This design was run with modified .lib files in place of the original ASAP7 PDK's. Gate delays, capacitances and power were changed (see the excerpt below), so these are not the results of the original ASAP7. The PDK's .lef, .gds and wire RC files are unchanged.

$ cat config.mk
export PLATFORM = asap7
export DESIGN_NAME = sample_packetizer
export DESIGN_NICKNAME = d
export VERILOG_FILES = /design/src/rtl/packetizer_pkg.sv /design/src/rtl/sample_packetizer.sv
export SDC_FILE = /design/constraint.sdc
export NUM_CORES = 1
export LEC_CHECK = 0
export BC_NLDM_LIB_FILES = /design/modified/asap7sc7p5t_AO_RVT_FF_nldm_211120.lib /design/modified/asap7sc7p5t_INVBUF_RVT_FF_nldm_220122.lib /design/modified/asap7sc7p5t_OA_RVT_FF_nldm_211120.lib /design/modified/asap7sc7p5t_SIMPLE_RVT_FF_nldm_211120.lib /design/modified/asap7sc7p5t_SEQ_RVT_FF_nldm_220123.lib
export BUFFER_PORTS_ARGS = -buffer_cell BUFx2_ASAP7_75t_R
export CORE_MARGIN = 1
export CORE_UTILIZATION = 30
export CORNER = BC
export DETAILED_ROUTE_END_ITERATION = 8
export SLEW_MARGIN = 30
export SYNTH_ARGS = -nofsm -noshare
export SYNTH_HDL_FRONTEND = slang
export SYNTH_SLANG_ARGS = --single-unit
export TNS_END_PERCENT = 5
$ cat constraint.sdc
# times in ps, capacitances in fF
create_clock -name sys_clk -period 500 [get_ports sys_clk]
set_input_delay 100 -clock sys_clk [delete_from_list [all_inputs] [get_ports sys_clk]]
set_output_delay 100 -clock sys_clk [all_outputs]
set_load 3 [all_outputs]
$ cat src/rtl/packetizer_pkg.sv
// Shared state encoding, default framing constant and packet-length helper for
// the sample packetizer and the host-side packet model.
package packetizer_pkg;

    typedef enum logic [2:0] {
        ST_IDLE = 3'd0,
        ST_SYNC = 3'd1,
        ST_SEQ  = 3'd2,
        ST_DATA = 3'd3,
        ST_CSUM = 3'd4
    } pkt_state_t;

    localparam logic [7:0] DEFAULT_SYNC_BYTE = 8'hA5;

    // Bytes per packet: sync, sequence, two bytes per channel, checksum.
    function automatic int unsigned pkt_len(input int unsigned num_channels);
        return 32'd3 + (32'd2 * num_channels);
    endfunction

endpackage

$ cat src/rtl/sample_packetizer.sv
// Serialises one multi-channel ADC frame per input beat into a byte packet:
// SYNC, sequence number, big-endian samples, additive checksum.
module sample_packetizer
    import packetizer_pkg::*;
#(
    parameter int         NUM_CHANNELS = 2,
    parameter logic [7:0] SYNC_BYTE    = DEFAULT_SYNC_BYTE
) (
    input  logic                         sys_clk,
    input  logic                         sys_rst,
    input  logic [16*NUM_CHANNELS-1:0]   s_axis_tdata,
    input  logic                         s_axis_tvalid,
    output logic                         s_axis_tready,
    output logic [7:0]                   m_axis_tdata,
    output logic                         m_axis_tvalid,
    input  logic                         m_axis_tready,
    output logic                         busy,
    output logic [7:0]                   seq_num
);

    localparam int DATA_W    = 16 * NUM_CHANNELS;
    localparam int NUM_BYTES = 2 * NUM_CHANNELS;
    localparam int IDX_W     = $clog2(NUM_BYTES);
    localparam logic [IDX_W-1:0] LAST_IDX = IDX_W'(NUM_BYTES - 1);
    localparam logic [IDX_W-1:0] IDX_ONE  = IDX_W'(1);
    localparam logic [IDX_W-1:0] IDX_ZERO = IDX_W'(0);

    // Sample byte idx in wire order: channel idx/2, high byte on even idx,
    // which lands at bit offset 8*(idx^1) of the frame.
    function automatic logic [7:0] sample_byte(input logic [DATA_W-1:0] frame,
                                               input logic [IDX_W-1:0]  idx);
        logic [7:0] result;
        result = 8'h00;
        for (int b = 0; b < NUM_BYTES; b++) begin
            if (idx == IDX_W'(b)) begin
                result = frame[8*(b ^ 1) +: 8];
            end
        end
        return result;
    endfunction

    pkt_state_t        state_r;
    pkt_state_t        state_s;
    logic [DATA_W-1:0] hold_r;
    logic [DATA_W-1:0] hold_s;
    logic [7:0]        csum_r;
    logic [7:0]        csum_s;
    logic [IDX_W-1:0]  idx_r;
    logic [IDX_W-1:0]  idx_s;
    logic              s_ready_s;
    logic              m_valid_s;
    logic [7:0]        m_data_s;
    logic              busy_s;
    logic [7:0]        seq_s;
    logic [7:0]        byte_s;

    // Next-state and next-output logic for the packet sequencer.
    always_comb begin
        state_s   = state_r;
        hold_s    = hold_r;
        csum_s    = csum_r;
        idx_s     = idx_r;
        s_ready_s = s_axis_tready;
        m_valid_s = m_axis_tvalid;
        m_data_s  = m_axis_tdata;
        busy_s    = busy;
        seq_s     = seq_num;
        byte_s    = 8'h00;

        case (state_r)
            ST_IDLE: begin
                s_ready_s = 1'b1;
                if (s_axis_tvalid && s_axis_tready) begin
                    hold_s    = s_axis_tdata;
                    csum_s    = 8'h00;
                    s_ready_s = 1'b0;
                    m_data_s  = SYNC_BYTE;
                    m_valid_s = 1'b1;
                    busy_s    = 1'b1;
                    state_s   = ST_SYNC;
                end else begin
                    state_s   = ST_IDLE;
                end
            end
            ST_SYNC: begin
                if (m_axis_tready) begin
                    m_data_s = seq_num;
                    csum_s   = csum_r + seq_num;
                    state_s  = ST_SEQ;
                end else begin
                    state_s  = ST_SYNC;
                end
            end
            ST_SEQ: begin
                byte_s = sample_byte(hold_r, IDX_ZERO);
                if (m_axis_tready) begin
                    m_data_s = byte_s;
                    csum_s   = csum_r + byte_s;
                    idx_s    = IDX_ZERO;
                    state_s  = ST_DATA;
                end else begin
                    state_s  = ST_SEQ;
                end
            end
            ST_DATA: begin
                byte_s = sample_byte(hold_r, idx_r + IDX_ONE);
                if (m_axis_tready) begin
                    if (idx_r == LAST_IDX) begin
                        // Checksum already covers every loaded byte.
                        m_data_s = csum_r;
                        state_s  = ST_CSUM;
                    end else begin
                        m_data_s = byte_s;
                        csum_s   = csum_r + byte_s;
                        idx_s    = idx_r + IDX_ONE;
                        state_s  = ST_DATA;
                    end
                end else begin
                    state_s = ST_DATA;
                end
            end
            ST_CSUM: begin
                if (m_axis_tready) begin
                    m_valid_s = 1'b0;
                    busy_s    = 1'b0;
                    s_ready_s = 1'b1;
                    seq_s     = seq_num + 8'd1;
                    state_s   = ST_IDLE;
                end else begin
                    state_s   = ST_CSUM;
                end
            end
            default: begin
                state_s   = ST_IDLE;
                m_valid_s = 1'b0;
                busy_s    = 1'b0;
                s_ready_s = 1'b0;
            end
        endcase
    end

    // State, holding register and registered outputs.
    always_ff @(posedge sys_clk or posedge sys_rst) begin
        if (sys_rst) begin
            state_r       <= ST_IDLE;
            hold_r        <= {DATA_W{1'b0}};
            csum_r        <= 8'h00;
            idx_r         <= IDX_ZERO;
            s_axis_tready <= 1'b0;
            m_axis_tvalid <= 1'b0;
            m_axis_tdata  <= 8'h00;
            busy          <= 1'b0;
            seq_num       <= 8'h00;
        end else begin
            state_r       <= state_s;
            hold_r        <= hold_s;
            csum_r        <= csum_s;
            idx_r         <= idx_s;
            s_axis_tready <= s_ready_s;
            m_axis_tvalid <= m_valid_s;
            m_axis_tdata  <= m_data_s;
            busy          <= busy_s;
            seq_num       <= seq_s;
        end
    end

endmodule

$ cat asap7_excerpts/config.mk
# Excerpt of asap7/config.mk
# A value set with ?= is a default, which the design's own settings replace.
export DONT_USE_CELLS          = *x1p*_ASAP7* *xp*_ASAP7*
export DONT_USE_CELLS          += SDF* ICG*
export PLACE_DENSITY ?= 0.60
export MIN_ROUTING_LAYER       ?= M2
export MIN_CLK_ROUTING_LAYER   ?= M4
export MAX_ROUTING_LAYER       ?= M7
$ cat asap7_excerpts/tech.lef
# Excerpt of asap7/lef/asap7_tech_1x_201209.lef
LAYER M2
  TYPE ROUTING ;
  DIRECTION HORIZONTAL ;
  WIDTH 0.018 ;
  PITCH 0.045 0.036 ;
END M2
LAYER M3
  TYPE ROUTING ;
  DIRECTION VERTICAL ;
  PITCH 0.036 ;
  WIDTH 0.018 ;
END M3
LAYER M4
  TYPE ROUTING ;
  DIRECTION HORIZONTAL ;
  PITCH 0.048 ;
  WIDTH 0.024 ;
END M4
LAYER M5
  TYPE ROUTING ;
  DIRECTION VERTICAL ;
  PITCH 0.048 ;
  WIDTH 0.024 ;
END M5
LAYER M6
  TYPE ROUTING ;
  DIRECTION HORIZONTAL ;
  PITCH 0.064 ;
  WIDTH 0.032 ;
END M6
LAYER M7
  TYPE ROUTING ;
  DIRECTION VERTICAL ;
  PITCH 0.064 ;
  WIDTH 0.032 ;
  TYPE ROUTING ;
  DIRECTION VERTICAL ;
END M7
# Excerpt of asap7/lef/asap7sc7p5t_28_R_1x_220121a.lef
SITE asap7sc7p5t
  CLASS CORE ;
  SIZE 0.054 BY 0.270 ;
END asap7sc7p5t
$ cat asap7_excerpts/setRC.tcl
# Excerpt of asap7/setRC.tcl
# kohm/um and fF/um, for estimates until the routed wires are extracted.
set_layer_rc -layer M2 -resistance 4.62311E-02 -capacitance 1.84542E-01
set_layer_rc -layer M3 -resistance 3.63251E-02 -capacitance 1.53955E-01
set_layer_rc -layer M4 -resistance 2.03083E-02 -capacitance 1.89434E-01
set_layer_rc -layer M5 -resistance 1.93005E-02 -capacitance 1.71593E-01
set_layer_rc -layer M6 -resistance 1.18619E-02 -capacitance 1.76146E-01
set_layer_rc -layer M7 -resistance 1.25311E-02 -capacitance 1.47030E-01
set_wire_rc -signal -resistance 3.23151E-02 -capacitance 1.73323E-01
set_wire_rc -clock -resistance 5.13971E-02 -capacitance 1.44549E-01
$ cat asap7_excerpts/modified/cells.lib
/* modified .lib: these are not the original PDK's values */
/* An excerpt, not the whole library; the values are the modified ones that the flow read. It holds,
   for a selection of cell families, the type with the most instances after synthesis (run 1). It
   also covers part of the worst setup path after layout (run 1). Delay tables are given for some
   arcs of that path, cut to the rows and columns near its slews and loads. Where several tables fit
   an arc's edges, the slowest sets its delay; tables that set no delay on this path are left out.
   The other tables are samples, cut to their first index points. All files have the units and
   conditions of the first. Everything else is left out. */
/* /design/modified/asap7sc7p5t_AO_RVT_FF_nldm_211120.lib (modified) */
library (asap7sc7p5t_AO_RVT_FF_nldm_211120) {
  delay_model : table_lookup;
  capacitive_load_unit (1,ff);
  leakage_power_unit : "1pW";
  time_unit : "1ps";
  voltage_unit : "1V";
  nom_voltage : 0.77;
  lu_table_template (delay_template_7x7_x1) {
    variable_1 : input_net_transition;
    variable_2 : total_output_net_capacitance;
  }
  cell (AO21x1_ASAP7_75t_R) {
    area : 0.08748;
    leakage_power () {
      value : 121.382;
    }
    pin (Y) {
      direction : output;
      function : "(A1 * A2) + (B)";
    }
    pin (A1) {
      direction : input;
      capacitance : 0.818411;
      rise_capacitance : 0.818411;
      fall_capacitance : 0.807308;
    }
    pin (A2) {
      direction : input;
      capacitance : 0.837108;
      rise_capacitance : 0.837108;
      fall_capacitance : 0.836881;
    }
    pin (B) {
      direction : input;
      capacitance : 0.837491;
      rise_capacitance : 0.8274;
      fall_capacitance : 0.837491;
    }
  }
  cell (AO221x1_ASAP7_75t_R) {
    area : 0.1458;
    pin (Y) {
      direction : output;
      function : "(A1 * A2) + (B1 * B2) + (C)";
      timing () {
        related_pin : "C";
        timing_sense : positive_unate;
        timing_type : combinational;
        when : "(A1 * !A2 * B1 * !B2)";
        cell_fall (delay_template_7x7_x1) {
          index_1 ("40, 80, 160");
          index_2 ("0.72, 1.44, 2.88");
          values ( \
            "42.3143, 46.2453, 52.7926", \
            "51.0102, 55.1307, 61.8251", \
            "63.9074, 68.3292, 75.2706" \
          );
        }
      }
    }
    pin (A1) {
      direction : input;
      capacitance : 0.692205;
      rise_capacitance : 0.682282;
      fall_capacitance : 0.692205;
    }
    pin (A2) {
      direction : input;
      capacitance : 0.64708;
      rise_capacitance : 0.643326;
      fall_capacitance : 0.64708;
    }
    pin (B1) {
      direction : input;
      capacitance : 0.752974;
      rise_capacitance : 0.752956;
      fall_capacitance : 0.752974;
    }
    pin (B2) {
      direction : input;
      capacitance : 0.709614;
      rise_capacitance : 0.709614;
      fall_capacitance : 0.702915;
    }
    pin (C) {
      direction : input;
      capacitance : 0.705424;
      rise_capacitance : 0.695228;
      fall_capacitance : 0.705424;
    }
  }
}
/* /design/modified/asap7sc7p5t_INVBUF_RVT_FF_nldm_220122.lib (modified) */
library (asap7sc7p5t_INVBUF_RVT_FF_nldm_211120) {
  lu_table_template (delay_template_7x7_x1) {
    variable_1 : input_net_transition;
    variable_2 : total_output_net_capacitance;
  }
  cell (BUFx2_ASAP7_75t_R) {
    area : 0.0729;
    leakage_power () {
      value : 133.947;
    }
    pin (Y) {
      direction : output;
      function : "A";
      timing () {
        related_pin : "A";
        timing_sense : positive_unate;
        timing_type : combinational;
        cell_rise (delay_template_7x7_x1) {
          index_1 ("5, 10, 20");
          index_2 ("1.44, 2.88");
          values ( \
            "19.3778, 22.8702", \
            "21.7063, 25.1897", \
            "25.8326, 29.2943" \
          );
        }
      }
    }
    pin (A) {
      direction : input;
      capacitance : 0.640517;
      rise_capacitance : 0.640517;
      fall_capacitance : 0.640144;
    }
  }
  cell (INVx1_ASAP7_75t_R) {
    area : 0.04374;
    leakage_power () {
      value : 65.2324;
    }
    pin (Y) {
      direction : output;
      function : "!A";
    }
    pin (A) {
      direction : input;
      capacitance : 0.875156;
      rise_capacitance : 0.875108;
      fall_capacitance : 0.875156;
    }
  }
  cell (INVx8_ASAP7_75t_R) {
    area : 0.1458;
    pin (Y) {
      direction : output;
      function : "!A";
      timing () {
        related_pin : "A";
        timing_sense : negative_unate;
        timing_type : combinational;
        cell_fall (delay_template_7x7_x1) {
          index_1 ("40, 80, 160");
          index_2 ("5.76, 11.52");
          values ( \
            "10.4126, 14.7619", \
            "12.8604, 18.5736", \
            "15.4277, 22.9936" \
          );
        }
      }
    }
    pin (A) {
      direction : input;
      capacitance : 6.55538;
      rise_capacitance : 6.55538;
      fall_capacitance : 6.55105;
    }
  }
}
/* /design/modified/asap7sc7p5t_OA_RVT_FF_nldm_211120.lib (modified) */
library (asap7sc7p5t_OA_RVT_FF_nldm_211120) {
  lu_table_template (delay_template_7x7_x1) {
    variable_1 : input_net_transition;
    variable_2 : total_output_net_capacitance;
  }
  power_lut_template (power_template_7x7_x1) {
    variable_1 : input_transition_time;
    variable_2 : total_output_net_capacitance;
  }
  cell (OA21x2_ASAP7_75t_R) {
    area : 0.10206;
    leakage_power () {
      value : 237.97;
    }
    pin (Y) {
      direction : output;
      function : "(A1 * B) + (A2 * B)";
      internal_power () {
        related_pin : "B";
        when : "(!A1 * A2)";
        rise_power (power_template_7x7_x1) {
          index_1 ("5, 10");
          index_2 ("1.44, 2.88, 5.76");
          values ( \
            "0.207834, 0.217452, 0.22817", \
            "0.202186, 0.211166, 0.222454" \
          );
        }
      }
    }
    pin (A1) {
      direction : input;
      capacitance : 0.680193;
      rise_capacitance : 0.671132;
      fall_capacitance : 0.680193;
    }
    pin (A2) {
      direction : input;
      capacitance : 0.713339;
      rise_capacitance : 0.713339;
      fall_capacitance : 0.713263;
    }
    pin (B) {
      direction : input;
      capacitance : 0.699953;
      rise_capacitance : 0.699953;
      fall_capacitance : 0.692177;
    }
  }
  cell (OAI22x1_ASAP7_75t_R) {
    area : 0.1458;
    pin (Y) {
      direction : output;
      function : "(!A1 * !A2) + (!B1 * !B2)";
      timing () {
        related_pin : "B1";
        timing_sense : negative_unate;
        timing_type : combinational;
        when : "(A1 * A2 * !B2)";
        cell_rise (delay_template_7x7_x1) {
          index_1 ("10, 20");
          index_2 ("0.72, 1.44");
          values ( \
            "12.4073, 14.6812", \
            "14.8635, 17.382" \
          );
        }
      }
    }
    pin (A1) {
      direction : input;
      capacitance : 1.3174;
      rise_capacitance : 1.29942;
      fall_capacitance : 1.3174;
    }
    pin (A2) {
      direction : input;
      capacitance : 1.46871;
      rise_capacitance : 1.46871;
      fall_capacitance : 1.46765;
    }
    pin (B1) {
      direction : input;
      capacitance : 1.21483;
      rise_capacitance : 1.21331;
      fall_capacitance : 1.21483;
    }
    pin (B2) {
      direction : input;
      capacitance : 1.37419;
      rise_capacitance : 1.37419;
      fall_capacitance : 1.35609;
    }
  }
}
/* /design/modified/asap7sc7p5t_SIMPLE_RVT_FF_nldm_211120.lib (modified) */
library (asap7sc7p5t_SIMPLE_RVT_FF_nldm_250407) {
  lu_table_template (delay_template_7x7) {
    variable_1 : input_net_transition;
    variable_2 : total_output_net_capacitance;
  }
  power_lut_template (power_template_7x7) {
    variable_1 : input_transition_time;
    variable_2 : total_output_net_capacitance;
  }
  cell (AND2x2_ASAP7_75t_R) {
    area : 0.08748;
    cell_leakage_power : 204.712;
    leakage_power () {
      value : 204.712;
    }
    pin (Y) {
      direction : output;
      function : "(A * B)";
      timing () {
        related_pin : "A";
        timing_sense : positive_unate;
        timing_type : combinational;
        cell_rise (delay_template_7x7) {
          index_1 ("5, 10");
          index_2 ("1.44, 2.88, 5.76");
          values ( \
            "22.4295, 26.2701, 32.8952", \
            "23.9266, 27.7635, 34.3799" \
          );
        }
      }
    }
    pin (A) {
      direction : input;
      capacitance : 0.820014;
      rise_capacitance : 0.820014;
      fall_capacitance : 0.803642;
    }
    pin (B) {
      direction : input;
      capacitance : 0.836666;
      rise_capacitance : 0.835402;
      fall_capacitance : 0.836666;
    }
  }
  cell (FAx1_ASAP7_75t_R) {
    area : 0.20412;
    pin (CON) {
      direction : output;
      function : "(!A * !B) + (!A * !CI) + (!B * !CI)";
      timing () {
        related_pin : "B";
        timing_sense : negative_unate;
        timing_type : combinational;
        when : "(A * !CI)";
        cell_fall (delay_template_7x7) {
          index_1 ("20, 40");
          index_2 ("2.88, 5.76, 11.52");
          values ( \
            "25.5166, 37.1757, 60.2426", \
            "31.4497, 43.2832, 66.3856" \
          );
        }
      }
    }
    pin (SN) {
      direction : output;
      function : "(A * B * !CI) + (A * !B * CI) + (!A * B * CI) + (!A * !B * !CI)";
    }
    pin (A) {
      direction : input;
      capacitance : 2.4315;
      rise_capacitance : 2.4315;
      fall_capacitance : 2.42927;
    }
    pin (B) {
      direction : input;
      capacitance : 2.66796;
      rise_capacitance : 2.66406;
      fall_capacitance : 2.66796;
    }
    pin (CI) {
      direction : input;
      capacitance : 1.96504;
      rise_capacitance : 1.96236;
      fall_capacitance : 1.96504;
    }
  }
  cell (MAJx2_ASAP7_75t_R) {
    area : 0.13122;
    cell_leakage_power : 227.699;
    leakage_power () {
      value : 227.699;
    }
    pin (Y) {
      direction : output;
      function : "(A * B) + (A * C) + (B * C)";
    }
    pin (A) {
      direction : input;
      capacitance : 0.785506;
      rise_capacitance : 0.785506;
      fall_capacitance : 0.785142;
    }
    pin (B) {
      direction : input;
      capacitance : 1.48833;
      rise_capacitance : 1.47518;
      fall_capacitance : 1.48833;
    }
    pin (C) {
      direction : input;
      capacitance : 1.2817;
      rise_capacitance : 1.27867;
      fall_capacitance : 1.2817;
    }
  }
  cell (NAND2x1_ASAP7_75t_R) {
    area : 0.08748;
    cell_leakage_power : 94.9296;
    leakage_power () {
      value : 94.9296;
    }
    pin (Y) {
      direction : output;
      function : "(!A) + (!B)";
      timing () {
        related_pin : "A";
        timing_sense : negative_unate;
        timing_type : combinational;
        cell_rise (delay_template_7x7) {
          index_1 ("5, 10, 20");
          index_2 ("0.72, 1.44, 2.88");
          values ( \
            "9.30593, 11.7086, 16.3792", \
            "11.2728, 13.6898, 18.3922", \
            "14.7532, 17.6291, 22.5168" \
          );
        }
      }
      internal_power () {
        related_pin : "B";
        rise_power (power_template_7x7) {
          index_1 ("5, 10, 20");
          index_2 ("0.72, 1.44, 2.88");
          values ( \
            "0.139856, 0.152907, 0.16485", \
            "0.127557, 0.13888, 0.152052", \
            "0.123209, 0.129983, 0.139071" \
          );
        }
      }
    }
    pin (A) {
      direction : input;
      capacitance : 1.55373;
      rise_capacitance : 1.55373;
      fall_capacitance : 1.50525;
    }
    pin (B) {
      direction : input;
      capacitance : 1.55599;
      rise_capacitance : 1.55367;
      fall_capacitance : 1.55599;
    }
  }
  cell (NOR2x1_ASAP7_75t_R) {
    area : 0.08748;
    cell_leakage_power : 65.5982;
    leakage_power () {
      value : 65.5982;
    }
    pin (Y) {
      direction : output;
      function : "(!A * !B)";
      timing () {
        related_pin : "A";
        timing_sense : negative_unate;
        timing_type : combinational;
        cell_rise (delay_template_7x7) {
          index_1 ("5, 10");
          index_2 ("0.72, 1.44, 2.88");
          values ( \
            "10.2966, 13.1634, 18.7704", \
            "12.1461, 15.1044, 20.7394" \
          );
        }
      }
    }
    pin (A) {
      direction : input;
      capacitance : 1.25286;
      rise_capacitance : 1.21066;
      fall_capacitance : 1.25286;
    }
    pin (B) {
      direction : input;
      capacitance : 1.26982;
      rise_capacitance : 1.26982;
      fall_capacitance : 1.26756;
    }
  }
  cell (OR3x1_ASAP7_75t_R) {
    area : 0.08748;
    cell_leakage_power : 179.104;
    leakage_power () {
      value : 179.104;
    }
    pin (Y) {
      direction : output;
      function : "(A) + (B) + (C)";
    }
    pin (A) {
      direction : input;
      capacitance : 0.869414;
      rise_capacitance : 0.869414;
      fall_capacitance : 0.867781;
    }
    pin (B) {
      direction : input;
      capacitance : 0.815539;
      rise_capacitance : 0.799942;
      fall_capacitance : 0.815539;
    }
    pin (C) {
      direction : input;
      capacitance : 0.859536;
      rise_capacitance : 0.842107;
      fall_capacitance : 0.859536;
    }
  }
  cell (OR3x2_ASAP7_75t_R) {
    area : 0.10206;
    pin (Y) {
      direction : output;
      function : "(A) + (B) + (C)";
      timing () {
        related_pin : "C";
        timing_sense : positive_unate;
        timing_type : combinational;
        cell_fall (delay_template_7x7) {
          index_1 ("10, 20, 40");
          index_2 ("2.88, 5.76, 11.52, 23.04");
          values ( \
            "38.127, 44.4915, 55.201, 74.3425", \
            "40.4158, 46.7898, 57.4862, 76.6467", \
            "44.4887, 50.9535, 61.7124, 80.8632" \
          );
        }
      }
    }
    pin (A) {
      direction : input;
      capacitance : 0.870579;
      rise_capacitance : 0.870579;
      fall_capacitance : 0.869203;
    }
    pin (B) {
      direction : input;
      capacitance : 0.815468;
      rise_capacitance : 0.799718;
      fall_capacitance : 0.815468;
    }
    pin (C) {
      direction : input;
      capacitance : 0.855733;
      rise_capacitance : 0.838389;
      fall_capacitance : 0.855733;
    }
  }
  cell (TIEHIx1_ASAP7_75t_R) {
    area : 0.04374;
    cell_leakage_power : 1.03782;
    leakage_power () {
      value : 1.03782;
    }
    pin (H) {
      direction : output;
      function : "1";
    }
  }
  cell (XNOR2x2_ASAP7_75t_R) {
    area : 0.16038;
    cell_leakage_power : 192.956;
    leakage_power () {
      value : 192.956;
    }
    pin (Y) {
      direction : output;
      function : "(A * B) + (!A * !B)";
      timing () {
        related_pin : "A";
        timing_sense : non_unate;
        timing_type : combinational;
        cell_rise (delay_template_7x7) {
          index_1 ("5, 10, 20");
          index_2 ("1.44, 2.88, 5.76");
          values ( \
            "25.9191, 28.7534, 33.8419", \
            "27.3634, 30.2044, 35.2878", \
            "29.8911, 32.7285, 37.825" \
          );
        }
      }
    }
    pin (A) {
      direction : input;
      capacitance : 1.59089;
      rise_capacitance : 1.58147;
      fall_capacitance : 1.59089;
    }
    pin (B) {
      direction : input;
      capacitance : 1.49108;
      rise_capacitance : 1.49108;
      fall_capacitance : 1.34978;
    }
  }
}
/* /design/modified/asap7sc7p5t_SEQ_RVT_FF_nldm_220123.lib (modified) */
library (asap7sc7p5t_SEQ_RVT_FF_nldm_220123) {
  lu_table_template (delay_template_7x7) {
    variable_1 : input_net_transition;
    variable_2 : total_output_net_capacitance;
  }
  power_lut_template (passive_power_template_7x1) {
    variable_1 : input_transition_time;
  }
  cell (DFFASRHQNx1_ASAP7_75t_R) {
    area : 0.37908;
    leakage_power () {
      value : 398.502;
    }
    pin (QN) {
      direction : output;
      function : "IQN";
      timing () {
        related_pin : "CLK";
        timing_sense : non_unate;
        timing_type : rising_edge;
        cell_rise (delay_template_7x7) {
          index_1 ("20, 40, 80");
          index_2 ("11.52, 23.04, 46.08");
          values ( \
            "102.029, 142.885, 223.651", \
            "107.244, 148.125, 228.761", \
            "114.093, 154.886, 235.746" \
          );
        }
      }
    }
    pin (CLK) {
      direction : input;
      capacitance : 0.518247;
      rise_capacitance : 0.518247;
      fall_capacitance : 0.518047;
      internal_power () {
        when : "(!D * !RESETN * !SETN * !QN)";
        rise_power (passive_power_template_7x1) {
          index_1 ("5, 10");
          values ( \
            "0.19401, 0.191203" \
          );
        }
      }
    }
    pin (D) {
      direction : input;
      capacitance : 0.642132;
      rise_capacitance : 0.642132;
      fall_capacitance : 0.639126;
    }
    pin (RESETN) {
      direction : input;
      capacitance : 0.826996;
      rise_capacitance : 0.826996;
      fall_capacitance : 0.824312;
    }
    pin (SETN) {
      direction : input;
      capacitance : 1.19939;
      rise_capacitance : 1.19697;
      fall_capacitance : 1.19939;
    }
    ff (IQN,IQNN) {
      clear : "!SETN";
      clocked_on : "CLK";
      next_state : "!D";
      preset : "!RESETN";
    }
  }
}
The following results are with the modified .lib, not the original.
; Word level (Yosys, flattened, before mapping)
; Index checks and enable logic that the tools add are counted.
[op_classes]
add_sub_neg = 5
muxes = 34
n_reduce_logical = 13
bitwise = 1
eq_ne = 14
[ops]
columns = op, count
row1 = 8-bit 2-to-1 mux, 15
row2 = 8-bit one-hot mux with 4 select lines, 2
row3 = 8-bit adder, 3
row4 = 3-bit one-hot mux with 5 select lines, 1
row5 = "2-bit inequality test, second input constant", 6
row6 = 3-bit 2-to-1 mux, 3
row7 = "8-bit by 1-bit adder with 8-bit output, second input constant", 1
row8 = 2-bit 2-to-1 mux, 4
row9 = "2-bit equality test, second input constant", 3
row10 = "3-bit by 2-bit equality test with 1-bit output, second input constant", 2
row11 = 1-bit 2-to-1 mux, 6
row12 = 1-bit one-hot mux with 3 select lines, 2
row13 = 2-bit AND reduction, 3
row14 = 6-bit AND reduction, 1
row15 = 5-bit AND reduction, 1
row16 = 2-bit one-hot mux with 2 select lines, 1
row17 = 4-bit AND reduction, 1
row18 = 4-bit nonzero test, 1
row19 = "3-bit by 1-bit equality test with 1-bit output, second input constant", 1
row20 = "3-bit equality test, second input constant", 1
row21 = 3-bit zero test, 1
row22 = 3-bit AND reduction, 1
row23 = 3-bit OR reduction, 1
row24 = "2-bit by 1-bit adder with 2-bit output, second input constant", 1
row25 = other kinds (5), 5
[totals]
output_inout_bits = 19
ff_bits = 63

; Longest topological paths before layout
; Gate-level depths: netlist (run 1).
[depth]
depth_word = 11
depth_mapped = 14
mapped_depth_nobuf = 12

; Worst setup path after synthesis (run 1)
; No wires, ideal clock.
[synth_path]
path_kind = register -> register
startpoint = register state_r[2]
endpoint = register csum_r[6]
setup_time_ps = 21.6
path_slack_ps = 50.1
period_less_slack_ps = 449.9
path_stages_with_launch = 15
t_arrival_ps = 428.4
path_cell_list = DFFASRHQNx1 -> BUFx6f -> INVx8 -> OR3x2 -> BUFx6f -> AO221x1 -> OA222x2 -> INVx1 -> FAx1 -> MAJx2 -> MAJx2 -> OA21x2 -> OR4x1 -> OA211x2 -> OAI22x1
[synth_between]
elab_chain_len = 3
[synth_rtl]
columns = element, line_no
row1 = from (decl), sample_packetizer.sv:42  ; pkt_state_t state_r;
row2 = from (signal assigned), sample_packetizer.sv:155  ; state_r <= state_s;
row3 = 3-bit by 2-bit equality test with 1-bit output (tied with other cells), sample_packetizer.sv:70  ; case (state_r)
row4 = 4-bit nonzero test (no line) / 2-bit inequality test (equally long branches), --
row5 = 6-bit AND reduction (no line), --
row6 = to (signal assigned), sample_packetizer.sv:157  ; csum_r <= csum_s;
row7 = to (decl), sample_packetizer.sv:46  ; logic [7:0] csum_r;
; Parallel ways exist; a longest one is shown, timed or not.
; A chain may end at the register's enable or synchronous reset.

; Final worst setup path (run 1)
; Same ends and word-level chain as after synthesis.

; Cells and area after synthesis (run 1), for the excerpt's cell types
[synth_cells_by_type]
columns = cell_type, count, area_um2
row1 = DFFASRHQNx1, 63, 23.882
row2 = OA21x2, 48, 4.899
row3 = NAND2x1, 43, 3.762
row4 = INVx1, 39, 1.706
row5 = AO21x1, 22, 1.925
row6 = OR3x1, 18, 1.575
row7 = AND2x2, 15, 1.312
row8 = BUFx2, 14, 1.021
row9 = XNOR2x2, 11, 1.764
row10 = NOR2x1, 9, 0.787
row11 = AO221x1, 4, 0.583
row12 = MAJx2, 4, 0.525
row13 = OAI22x1, 3, 0.437
row14 = FAx1, 1, 0.204
row15 = INVx8, 1, 0.146
row16 = OR3x2, 1, 0.102
row17 = TIEHIx1, 1, 0.044
row18 = types not in the excerpt (26), 105, 12.524
row19 = total, 402, 57.197

; Worst setup path after layout (run 1), arc by arc
; With extracted wires. A load is pins plus wire; the timer also models wire resistance, so a delay can differ from the table's value at that load.
[layout_path_start]
path_kind = register -> register
launch_clock_arrival_ps = 73.0
[layout_arcs]
columns = cell_type, pins, edge_in_out, wire_delay_in_ps, input_transition_ps, fanout, load_cap_fF, cell_delay_ps, t_out_ps
row1 = DFFASRHQNx1, CLK -> QN, rise -> rise, 0.0, 21.7, 6, 11.59, 101.8, 174.8
row2 = INVx8, A -> Y, rise -> fall, 1.9, 105.5, 9, 9.23, 16.9, 193.6
row3 = OR3x2, C -> Y, fall -> fall, 1.4, 28.0, 11, 9.67, 55.2, 250.1
row4 = AO221x1, C -> Y, fall -> fall, 0.6, 45.8, 2, 1.56, 48.0, 298.8
row5 = OA222x2, B1 -> Y, fall -> fall, 0.1, 20.4, 2, 2.44, 33.8, 332.7
row6 = INVx1, A -> Y, fall -> rise, 0.3, 17.6, 1, 2.71, 16.6, 349.5
row7 = FAx1, B -> CON, rise -> fall, 0.2, 22.8, 2, 3.23, 27.6, 377.3
row8 = MAJx2, B -> Y, fall -> fall, 0.3, 40.7, 1, 1.40, 30.2, 407.8
row9 = MAJx2, C -> Y, fall -> fall, 0.1, 10.8, 2, 2.38, 22.6, 430.5
row10 = OA21x2, A1 -> Y, fall -> fall, 0.1, 12.8, 2, 2.36, 24.4, 455.1
row11 = OR4x1, D -> Y, fall -> fall, 0.1, 12.8, 1, 0.54, 35.1, 490.3
row12 = OA211x2, B -> Y, fall -> fall, 0.0, 13.5, 1, 1.41, 34.1, 524.4
row13 = OAI22x1, B1 -> Y, fall -> rise, 0.1, 13.4, 1, 0.72, 13.2, 537.8
[layout_path_end]
t_arrival_ps = 537.8
t_required_ps = 555.5
path_slack_ps = 17.7

The following results are with the modified .lib, not the original.
==> results of run 1 <==
-- metrics by stage --
stage / hold WS [ps] / instances / power [W] / worst slack (ps)
detailed placement: 57.8 / 603 / 0.00119 / 23.7
floorplan: 55.2 / 464 / 0.00111 / 50.1
CTS: 36.1 / 618 / 0.00135 / 20.8
global route: 32.8 / 618 / 0.00140 / 8.66
finish: 36.3 / 618 / 0.00135 / 17.7
global placement: 57.2 / 601 / 0.00118 / 28.2
-- critical path, stage by stage, from the launching register on --
cell	delay (ps)
DFFASRHQNx1	102
INVx8	17
OR3x2	55
AO221x1	48
OA222x2	34
INVx1	17
FAx1	28
MAJx2	30
MAJx2	23
OA21x2	24
OR4x1	35
OA211x2	34
OAI22x1	13
-- state kept, by name (all words and copies together) (netlist names) --
signal / cells
busy: 1
seq_num: 8
hold_r: 32
state_r: 3
csum_r: 8
s_axis_tready: 1
idx_r: 2
m_axis_tdata: 8
-- power breakdown --
part,switching (W),internal (W)
sequential,0.000121,0.000186
combinational,0.000489,0.000393
clock,0.0000697,0.0000874
total,0.000679,0.000667
-- metal layers --
metal | up-vias | part of all wire, % | track usage [%]
M1 | 1545 | - | -
M2 | 2301 | 39 | 13.8
M3 | 224 | 50 | 12.4
M4 | 39 | 7.3 | 1.99
M5 | 0 | 3.4 | 2.28
M6 | 0 | 0 | 0
M7 | - | 0 | 0
-- placed cells by master, fill, tap and decap left out, types with 11 or more instances in the layout --
cell,count
OA21x2,48
AO21x1,22
AND3x1,12
INVx1,38
NAND2x1,43
OR3x1,18
BUFx2,55
OAI21x1,12
OA211x2,15
DFFASRHQNx1,63
TIEHIx1,63
AND2x2,15
XNOR2x2,11
-- Yosys cell counts (8+ instances only) --
library cell / n
NAND2x1: 43
INVx1: 39
OR2x2: 9
OR3x1: 18
AND3x1: 12
OA22x2: 8
OA211x2: 15
NOR2x1: 9
BUFx2: 14
OA21x2: 48
XNOR2x2: 11
OAI21x1: 12
DFFASRHQNx1: 63
AOI21x1: 9
AO21x1: 22
AND2x2: 15
-- worst max path at each step --
stage / from / end / slack, ps / depth (start not counted)
2_1_floorplan: state_r[2] / csum_r[6] / 50 / 14
3_3_place_gp: state_r[2] / csum_r[6] / 28 / 12
3_5_place_dp: state_r[2] / csum_r[6] / 24 / 12
4_1_cts: state_r[2] / csum_r[6] / 21 / 12
5_1_grt: state_r[2] / csum_r[6] / 9 / 12
6_report: state_r[2] / csum_r[6] / 18 / 12
-- cells by family after synthesis --
| kind of cell | after synthesis | share of synthesized area [%] |
|---|---|---|
| AOI/OAI and AO/OA | 137 | 27.4 |
| xor gates and xnor gates | 13 | 3.67 |
| adders and majority gates | 5 | 1.27 |
| buffers and inverters | 68 | 7.90 |
| DFF | 63 | 41.8 |
| other | 1 | 0.0765 |
| and+or+nand+nor | 115 | 17.9 |
-- cell type report --
cell class | count | area [µm²] | share of cell area, %
repair buffers | 66 | 5.51 | 8.14
flip-flops and latches | 63 | 23.9 | 35.3
clock buffers | 14 | 1.92 | 2.84
clock inverters | 1 | 0.0583 | 0.0861
multi-input cells | 270 | 28.8 | 42.5
inverters | 41 | 1.92 | 2.84
well taps | 100 | 2.92 | 4.30
tie cells | 63 | 2.76 | 4.07
==> impl_metrics.toml, run 1 <==
[worst_setup_path]
r2r_end = "csum_r[6]"
path_class = "flop to flop"
crit_fanout = 11
cp-end-kind = "flop"
start_kind = "flop"
r2r_cells = 12
regToRegStartpoint = "state_r[2]"
critPathArrivalTime_ps = 538
ff2ff_setup_slack_ps = 18
required_ps = 555

[route]
drc = 0
drt_first_iter_violations = 109
first_pass_iters = 3
via_count = 4109
m4WireLength_um = 90
wl_per_cell_um = 2.00
routedLengthm2_um = 488
vias_per_cell = 6.65
wirelength_mm = 1.24
final_antenna_net_count = 0
wl_m3_um = 615

[floorplanning]
initial_core_util_pct = 30.8
core_um2 = 186
row_count = 50
boundaryPins = 55
die_area_um2 = 250
fp.dieH_um = 15.8
fp.dieW_um = 15.8

[clock_tree]
clk_pin_slew_ps = 24
clock_sinks = 63
cts_setup_buffers = 0
hold_buffers = 0
clock_tree.root_cell = "BUFx4"
clock_path_buffers = 2
cts_tree = "done"
clock_latency_ps = 75
numCtsBuffers = 9
ctsResizeCount = 0
cts-htree-levels = 3

[global_routing]
grt_use_total_pct = 6.24
grt_overflow = 0
grt_pass1_vias = 3871
grt_max_degree = 48
grt_pass1_wl_mm = 1.96

[synthesis]
netlist_instances = 402
ys_seq_elements = 63
ys_async_sr_fraction_pct = 100
yosysTopAreaCell = "DFFASRHQNx1"
synth_ff_type = "DFFASRHQNx1"
syn_avg_cell_area_um2 = 0.142
yosysTopAreaCellShare_pct = 41.8
synthTopCellsByArea = "DFFASRHQNx1 42%, OA21x2 8.6%, NAND2x1 6.6%, AO21x1 3.4%, XNOR2x2 3.1%"
synth_cell_types = 43
netlist_area_um2 = 57.2
synth-warning-count = 1
ys_seq_area_share_pct = 41.8

[final_layout]
nets = 551
fin_util_pct = 36.4
stdcell_area_um2 = 67.7
area_growth_pct = 18.4
diodes = 0
drive_above_1_share_pct = 40.2
fillCellCount = 960

[place]
portBuffers = 54
placed_area_um2 = 65.8
gp_congestion = 0.579
dpl.hpwl_um = 966

[timing]
slew_violations = 0
tightest_slew_ps = 124
finalHoldViolCount = 0
grt_setup_unrepaired = "false"
slew-limit-headroom_pct = 61.4
fin_skew_ps = 4.94
fmax_mhz = 2070
setup_viol = 0
period_needed_ps = 482
post-route-period-util_pct = 96.5
finalSetupTns_ps = 0

[pwr]
leakage_nw = 63.5
p_per_area_nw_per_um2 = 19900
ir_worst_vdd_uv = 3510

[worst_hold_path]
min_path_type = "input port to asynchronous set/reset pin"

[status]
outcome = "complete, no violations"

[run]
drv_cap = 0
Note: power is estimated with default switching activity, not from simulation.
==> inputs of run 2 (changes only) <==
CORE_UTILIZATION = 32   (was 30)
GPL_TIMING_DRIVEN = 0   (was default)
RECOVER_POWER = 25   (was default)
The following results are with the modified .lib, not the original.
==> run 2 against run 1 <==
Combinational power grew 6.1%. Hold slack worse by 3.9 ps. Sequential share of layout area down 0.41 points. Non-clock buffer count up 17. Die area fell by 5.5%. Register-to-register slack better by 9 ps. Count of clock-buffer cells in the layout is the same. Sequential power down 6%.
==> impl_metrics.toml, run 2 (synthesis gave the netlist of run 1 again) <==
[route]
wl_m3_um = 637
first_pass_iters = 4
vias_per_cell = 6.67
wl_per_cell_um = 2.02
m4WireLength_um = 101
drc = 0
final_antenna_net_count = 0
routedLengthm2_um = 476
via_count = 4218
wirelength_mm = 1.27
drt_first_iter_violations = 123

[pwr]
ir_worst_vdd_uv = 3580
power.switching_w = 0.000685
pwr-share-clk_pct = 9.9
seqPwrFrac_pct = 21.2
internal_power_w = 0.000674
power_frac_comb_pct = 68.9
leakage_nw = 64.4
p_per_area_nw_per_um2 = 19800
switching_share_pct = 50.4

[clock_tree]
ctsResizeCount = 0
hold_buffers = 0
numCtsBuffers = 9
clk_pin_slew_ps = 23
clock_sinks = 63
clock_path_buffers = 2
clock_latency_ps = 74
clock_tree.root_cell = "BUFx4"
cts_tree = "done"
cts_setup_buffers = 0
cts-htree-levels = 3

[worst_setup_path]
crit_fanout = 10
cp-end-kind = "flop"
critPathArrivalTime_ps = 532
required_ps = 559
path_class = "flop to flop"
start_kind = "flop"

[floorplanning]
row_count = 49
die_area_um2 = 236
initial_core_util_pct = 32.4
fp.dieW_um = 15.4
core_um2 = 176
boundaryPins = 55
fp.dieH_um = 15.4

[place]
pre_cts_slack_ps = 31.4
placed_area_um2 = 67.3
dp_cells = 618
portBuffers = 53
dpl.hpwl_mm = 1.00
gp_congestion = 0.592

[global_routing]
grt_use_total_pct = 6.90
grt_pass1_vias = 3966
grt_pass1_wl_mm = 2.00
grt_max_degree = 27
grt_overflow = 0

[timing]
finalHoldViolCount = 0
fin_skew_ps = 4.16
fin_ws_ps = 26.4
tightest_slew_ps = 134
post-route-period-util_pct = 94.7
period_needed_ps = 474
slew-limit-headroom_pct = 58.0
setup_viol = 0
grt_setup_unrepaired = "false"
slew_violations = 0
finalSetupTns_ps = 0
fmax_mhz = 2110

[final_layout]
fin_util_pct = 38.8
final_cells = 632
nets = 568
area_growth_pct = 19.8
largest_reg_flops = 32
final_common_cell = "BUFx2"
fillCellCount = 905
stdcell_area_um2 = 68.5
drive_above_1_share_pct = 41.6
seqCellArea_um2 = 23.9
final_cell_mix = "72 x BUFx2, 63 x DFFASRHQNx1, 63 x TIEHIx1"
top_register = "hold_r"
diodes = 0
multi_input_area_um2 = 28.8

[status]
outcome = "complete, no violations"

[worst_hold_path]
min_path_type = "input port to asynchronous set/reset pin"

[run]
drv_cap = 0
==> run 2: cell types whose count changed in the layout (fill, tap and decap cells not counted), moves of 2 or more <==
cell	before	now
BUFx3	8	3
BUFx2	55	72
BUFx12	4	2
BUFx6f	2	7
BUFx5	0	2
INVx2	3	1
==> run 2: area by class of cell <==
cell class / instances / share of cell area [%]
repair buffers: 56 / 6.06
well taps: 98 / 4.17
flip-flops and latches: 63 / 34.9
clock buffers: 14 / 2.34
inverters: 41 / 2.79
multi-input cells: 270 / 42.0
tie cells: 63 / 4.02
plain buffers: 27 / 3.81
==> run 2: power groups by stage <==
| stage | Combinational [W] | Sequential, W | Clock, W |
|---|---|---|---|
| 2_1_floorplan | 0.000832 | 0.000278 | 0 |
| 3_3_place_gp | 0.000926 | 0.000293 | 0 |
| 3_5_place_dp | 0.000935 | 0.000293 | 0 |
| 4_1_cts | 0.000937 | 0.000289 | 0.000137 |
| 5_1_grt | 0.000974 | 0.000295 | 0.000144 |
| 6_report | 0.000936 | 0.000289 | 0.000134 |
==> run 2: worst paths after layout <==
check,startpoint,end,slack [ps],cells after the start
max,state_r[2],csum_r[6],26,14
min,sys_rst,hold_r[22],32,2
max reg2reg,state_r[2],csum_r[6],26,14
min reg2reg,m_axis_tdata[3],m_axis_tdata[3],59,1
max in group asynchronous,sys_rst,state_r[0],334,4
min in group sys_clk,s_axis_tdata[30],hold_r[30],42,2
==> run 2: critical path, cell delays in order (launching register included) <==
cell and delay, ps:
DFFASRHQNx1 61, BUFx6f 34, INVx8 11, OR3x2 39, BUFx6f 29, AO221x1 41
OA222x2 35, INVx1 16, FAx1 28, MAJx2 30, MAJx2 22, OA21x2 24
OR4x1 36, OA211x2 34, OAI22x1 13
==> run 2: metal layers <==
layer / GRT usage (%) / share of wire [%]
M5: 2.75 / 4.7
M6: 0 / 0
M4: 2.85 / 7.9
M7: 0 / 0
M2: 14.2 / 37
M3: 13.9 / 50
==> run 2: stage by stage <==
| step | power, W | hold WS, ps |
|---|---|---|
| 2_1_floorplan | 0.00111 | 55.2 |
| 4_1_cts | 0.00136 | 27.0 |
| 3_5_place_dp | 0.00123 | 59.2 |
| 5_1_grt | 0.00141 | 28.4 |
| 6_report | 0.00136 | 32.4 |
| 3_3_place_gp | 0.00122 | 58.7 |
==> inputs of run 3 (changes only) <==
CTS_BUF_LIST = BUFx4_ASAP7_75t_R BUFx8_ASAP7_75t_R   (was default)
PLACE_DENSITY = 0.54   (was default)
The following results are with the modified .lib, not the original.
==> run 3 against run 2 <==
Via count down 0.85%. Non-clock buffer count down 1. Wire length up 2.2%. Cell count up 0.16%. Clock skew up 1.2 ps. Fmax down 0.90%. Clock power about the same. Register-to-register slack worse by 4 ps. Design area down 0.15%. Count of clock-buffer cells in the layout down 1. Combinational power about the same. Total power about the same. Highest routed layer unchanged.
==> impl_metrics.toml, run 3 (synthesis gave the netlist of run 1 again) <==
[status]
outcome = "complete, no violations"

[global_routing]
grt_overflow = 0
grt_pass1_vias = 3786
grt_max_degree = 27
grt_pass1_wl_mm = 2.03
grt_use_m4_pct = 1.94
grt_use_m2_pct = 15.7
m3_usage_pct = 14.5
grt_use_total_pct = 7.06
gr-max-usage-layer = "M2"

[place]
gp_congestion = 0.546
portBuffers = 53
dp_cells = 617
placed_area_um2 = 67.2
dpl.hpwl_mm = 1.02

[pwr]
pwr-share-clk_pct = 9.9
power.switching_w = 0.000690
power_frac_comb_pct = 68.8
seqPwrFrac_pct = 21.3
ir_worst_vdd_uv = 3510
switching_share_pct = 50.8
internal_power_w = 0.000669
leakage_nw = 64.1
p_per_area_nw_per_um2 = 19900

[clock_tree]
clock_latency_ps = 75
cts_setup_buffers = 0
clk_pin_slew_ps = 25
cts-htree-levels = 3
clock_tree.root_cell = "BUFx4"
hold_buffers = 0
ctsResizeCount = 0
cts_tree = "done"
clock_sinks = 63
numCtsBuffers = 9
clock_path_buffers = 2

[timing]
tightest_slew_ps = 138
finalSetupTns_ps = 0
slew-limit-headroom_pct = 56.7
slew_violations = 0
fmax_mhz = 2090
fin_skew_ps = 5.34
post-route-period-util_pct = 95.6
grt_setup_unrepaired = "false"
finalHoldViolCount = 0
setup_viol = 0
holdWs_ps = 40.8
period_needed_ps = 478

[worst_setup_path]
start_kind = "flop"
cp-end-kind = "flop"
required_ps = 556
cp_slowest_stage_delay_ps = 61
path_delay_family = "compound AO/OA/AOI/OAI gates"
crit_chain = "BUFx6f > BUFx6f > AND2x2 > AO21x1 > AO221x1 > OA222x2 > INVx1 > FAx1 > MAJx2 > MAJx2 > OA21x2 > OR4x1 > OA211x2 > OAI22x1"
crit_buf_inv = 3
path_class = "flop to flop"
crit_fanout = 10
crit_slowest_cell = "DFFASRHQNx1"
critPathArrivalTime_ps = 534

[floorplanning]
fp.dieH_um = 15.4
fp.dieW_um = 15.4
row_count = 49
boundaryPins = 55
die_area_um2 = 236
initial_core_util_pct = 32.4
core_um2 = 176

[route]
routedLengthm2_um = 523
via_count = 4182
drt_first_iter_violations = 93
vias_per_cell = 6.61
drc = 0
m4WireLength_um = 73
wl_m3_um = 669
final_antenna_net_count = 0
wl_per_cell_um = 2.06
wirelength_mm = 1.30
first_pass_iters = 3

[final_layout]
largest_reg_flops = 32
multi_input_area_um2 = 28.8
final_cells = 633
diodes = 0
fillCellCount = 918
stdcell_area_um2 = 68.4
nets = 567
seqCellArea_um2 = 23.9
area_growth_pct = 19.6
drive_above_1_share_pct = 41.7
final_cell_mix = "69 x BUFx2, 63 x DFFASRHQNx1, 63 x TIEHIx1"
top_register = "hold_r"
final_common_cell = "BUFx2"

[run]
drv_cap = 0

[worst_hold_path]
min_path_type = "input port to flop"
-- run 3: cell count changes in the layout (fill, tap and decap cells not counted) --
cell	before	now
BUFx12	2	0
BUFx2	72	69
BUFx4	10	12
BUFx6f	7	6
BUFx8	0	2
INVx2	1	4
-- run 3: power groups by stage --
stage | Combinational, W | Clock (W) | Sequential [W]
2_1_floorplan | 0.000832 | 0 | 0.000278
3_3_place_gp | 0.000927 | 0 | 0.000294
3_5_place_dp | 0.000936 | 0 | 0.000293
4_1_cts | 0.000937 | 0.000138 | 0.000290
5_1_grt | 0.000973 | 0.000144 | 0.000296
6_report | 0.000935 | 0.000134 | 0.000289
-- run 3: area by class of cell --
class	instances	share of cell area (%)
flip-flops and latches	63	34.9
clock inverters	3	0.256
inverters	41	2.79
well taps	98	4.18
plain buffers	27	3.81
repair buffers	55	5.86
tie cells	63	4.03
multi-input cells	270	42.0
clock buffers	13	2.15
-- run 3: per-stage QoR --
stage	total power (W)	utilization, %	setup slack [ps]
after floorplan	0.00111	-	50.1
after global placement	0.00122	37.8	31.2
after detailed placement	0.00123	38.1	31.1
after CTS	0.00136	39.0	24.2
after global routing	0.00141	38.8	9.70
final	0.00136	38.8	22.1
-- run 3: worst register-to-register path, delay by kind of cell, from the launching register on --
kind / cells / stage delay, ps
AOI/OAI and AO/OA: 6 / 170
DFF: 1 / 61
buffers and inverters: 3 / 81
adders and majority gates: 3 / 82
and+or+nand+nor: 2 / 65
-- run 3: layer usage --
| metal | share of wire [%] | vias up |
|---|---|---|
| M1 | - | 1577 |
| M2 | 40 | 2364 |
| M3 | 51 | 201 |
| M4 | 5.6 | 40 |
| M5 | 2.7 | 0 |
| M6 | 0 | 0 |
| M7 | 0 | - |
-- run 3: final timing paths --
| kind | from | to | slack [ps] | cells past startpoint |
|---|---|---|---|---|
| worst max-delay path | idx_r[0] | csum_r[6] | 22 | 14 |
| worst min-delay path | s_axis_tdata[25] | hold_r[25] | 41 | 2 |
| worst max register to register | idx_r[0] | csum_r[6] | 22 | 14 |
| worst min register to register | m_axis_tdata[4] | m_axis_tdata[4] | 58 | 1 |
| max in group asynchronous | sys_rst | csum_r[1] | 326 | 3 |
| min in group asynchronous | sys_rst | hold_r[27] | 46 | 2 |
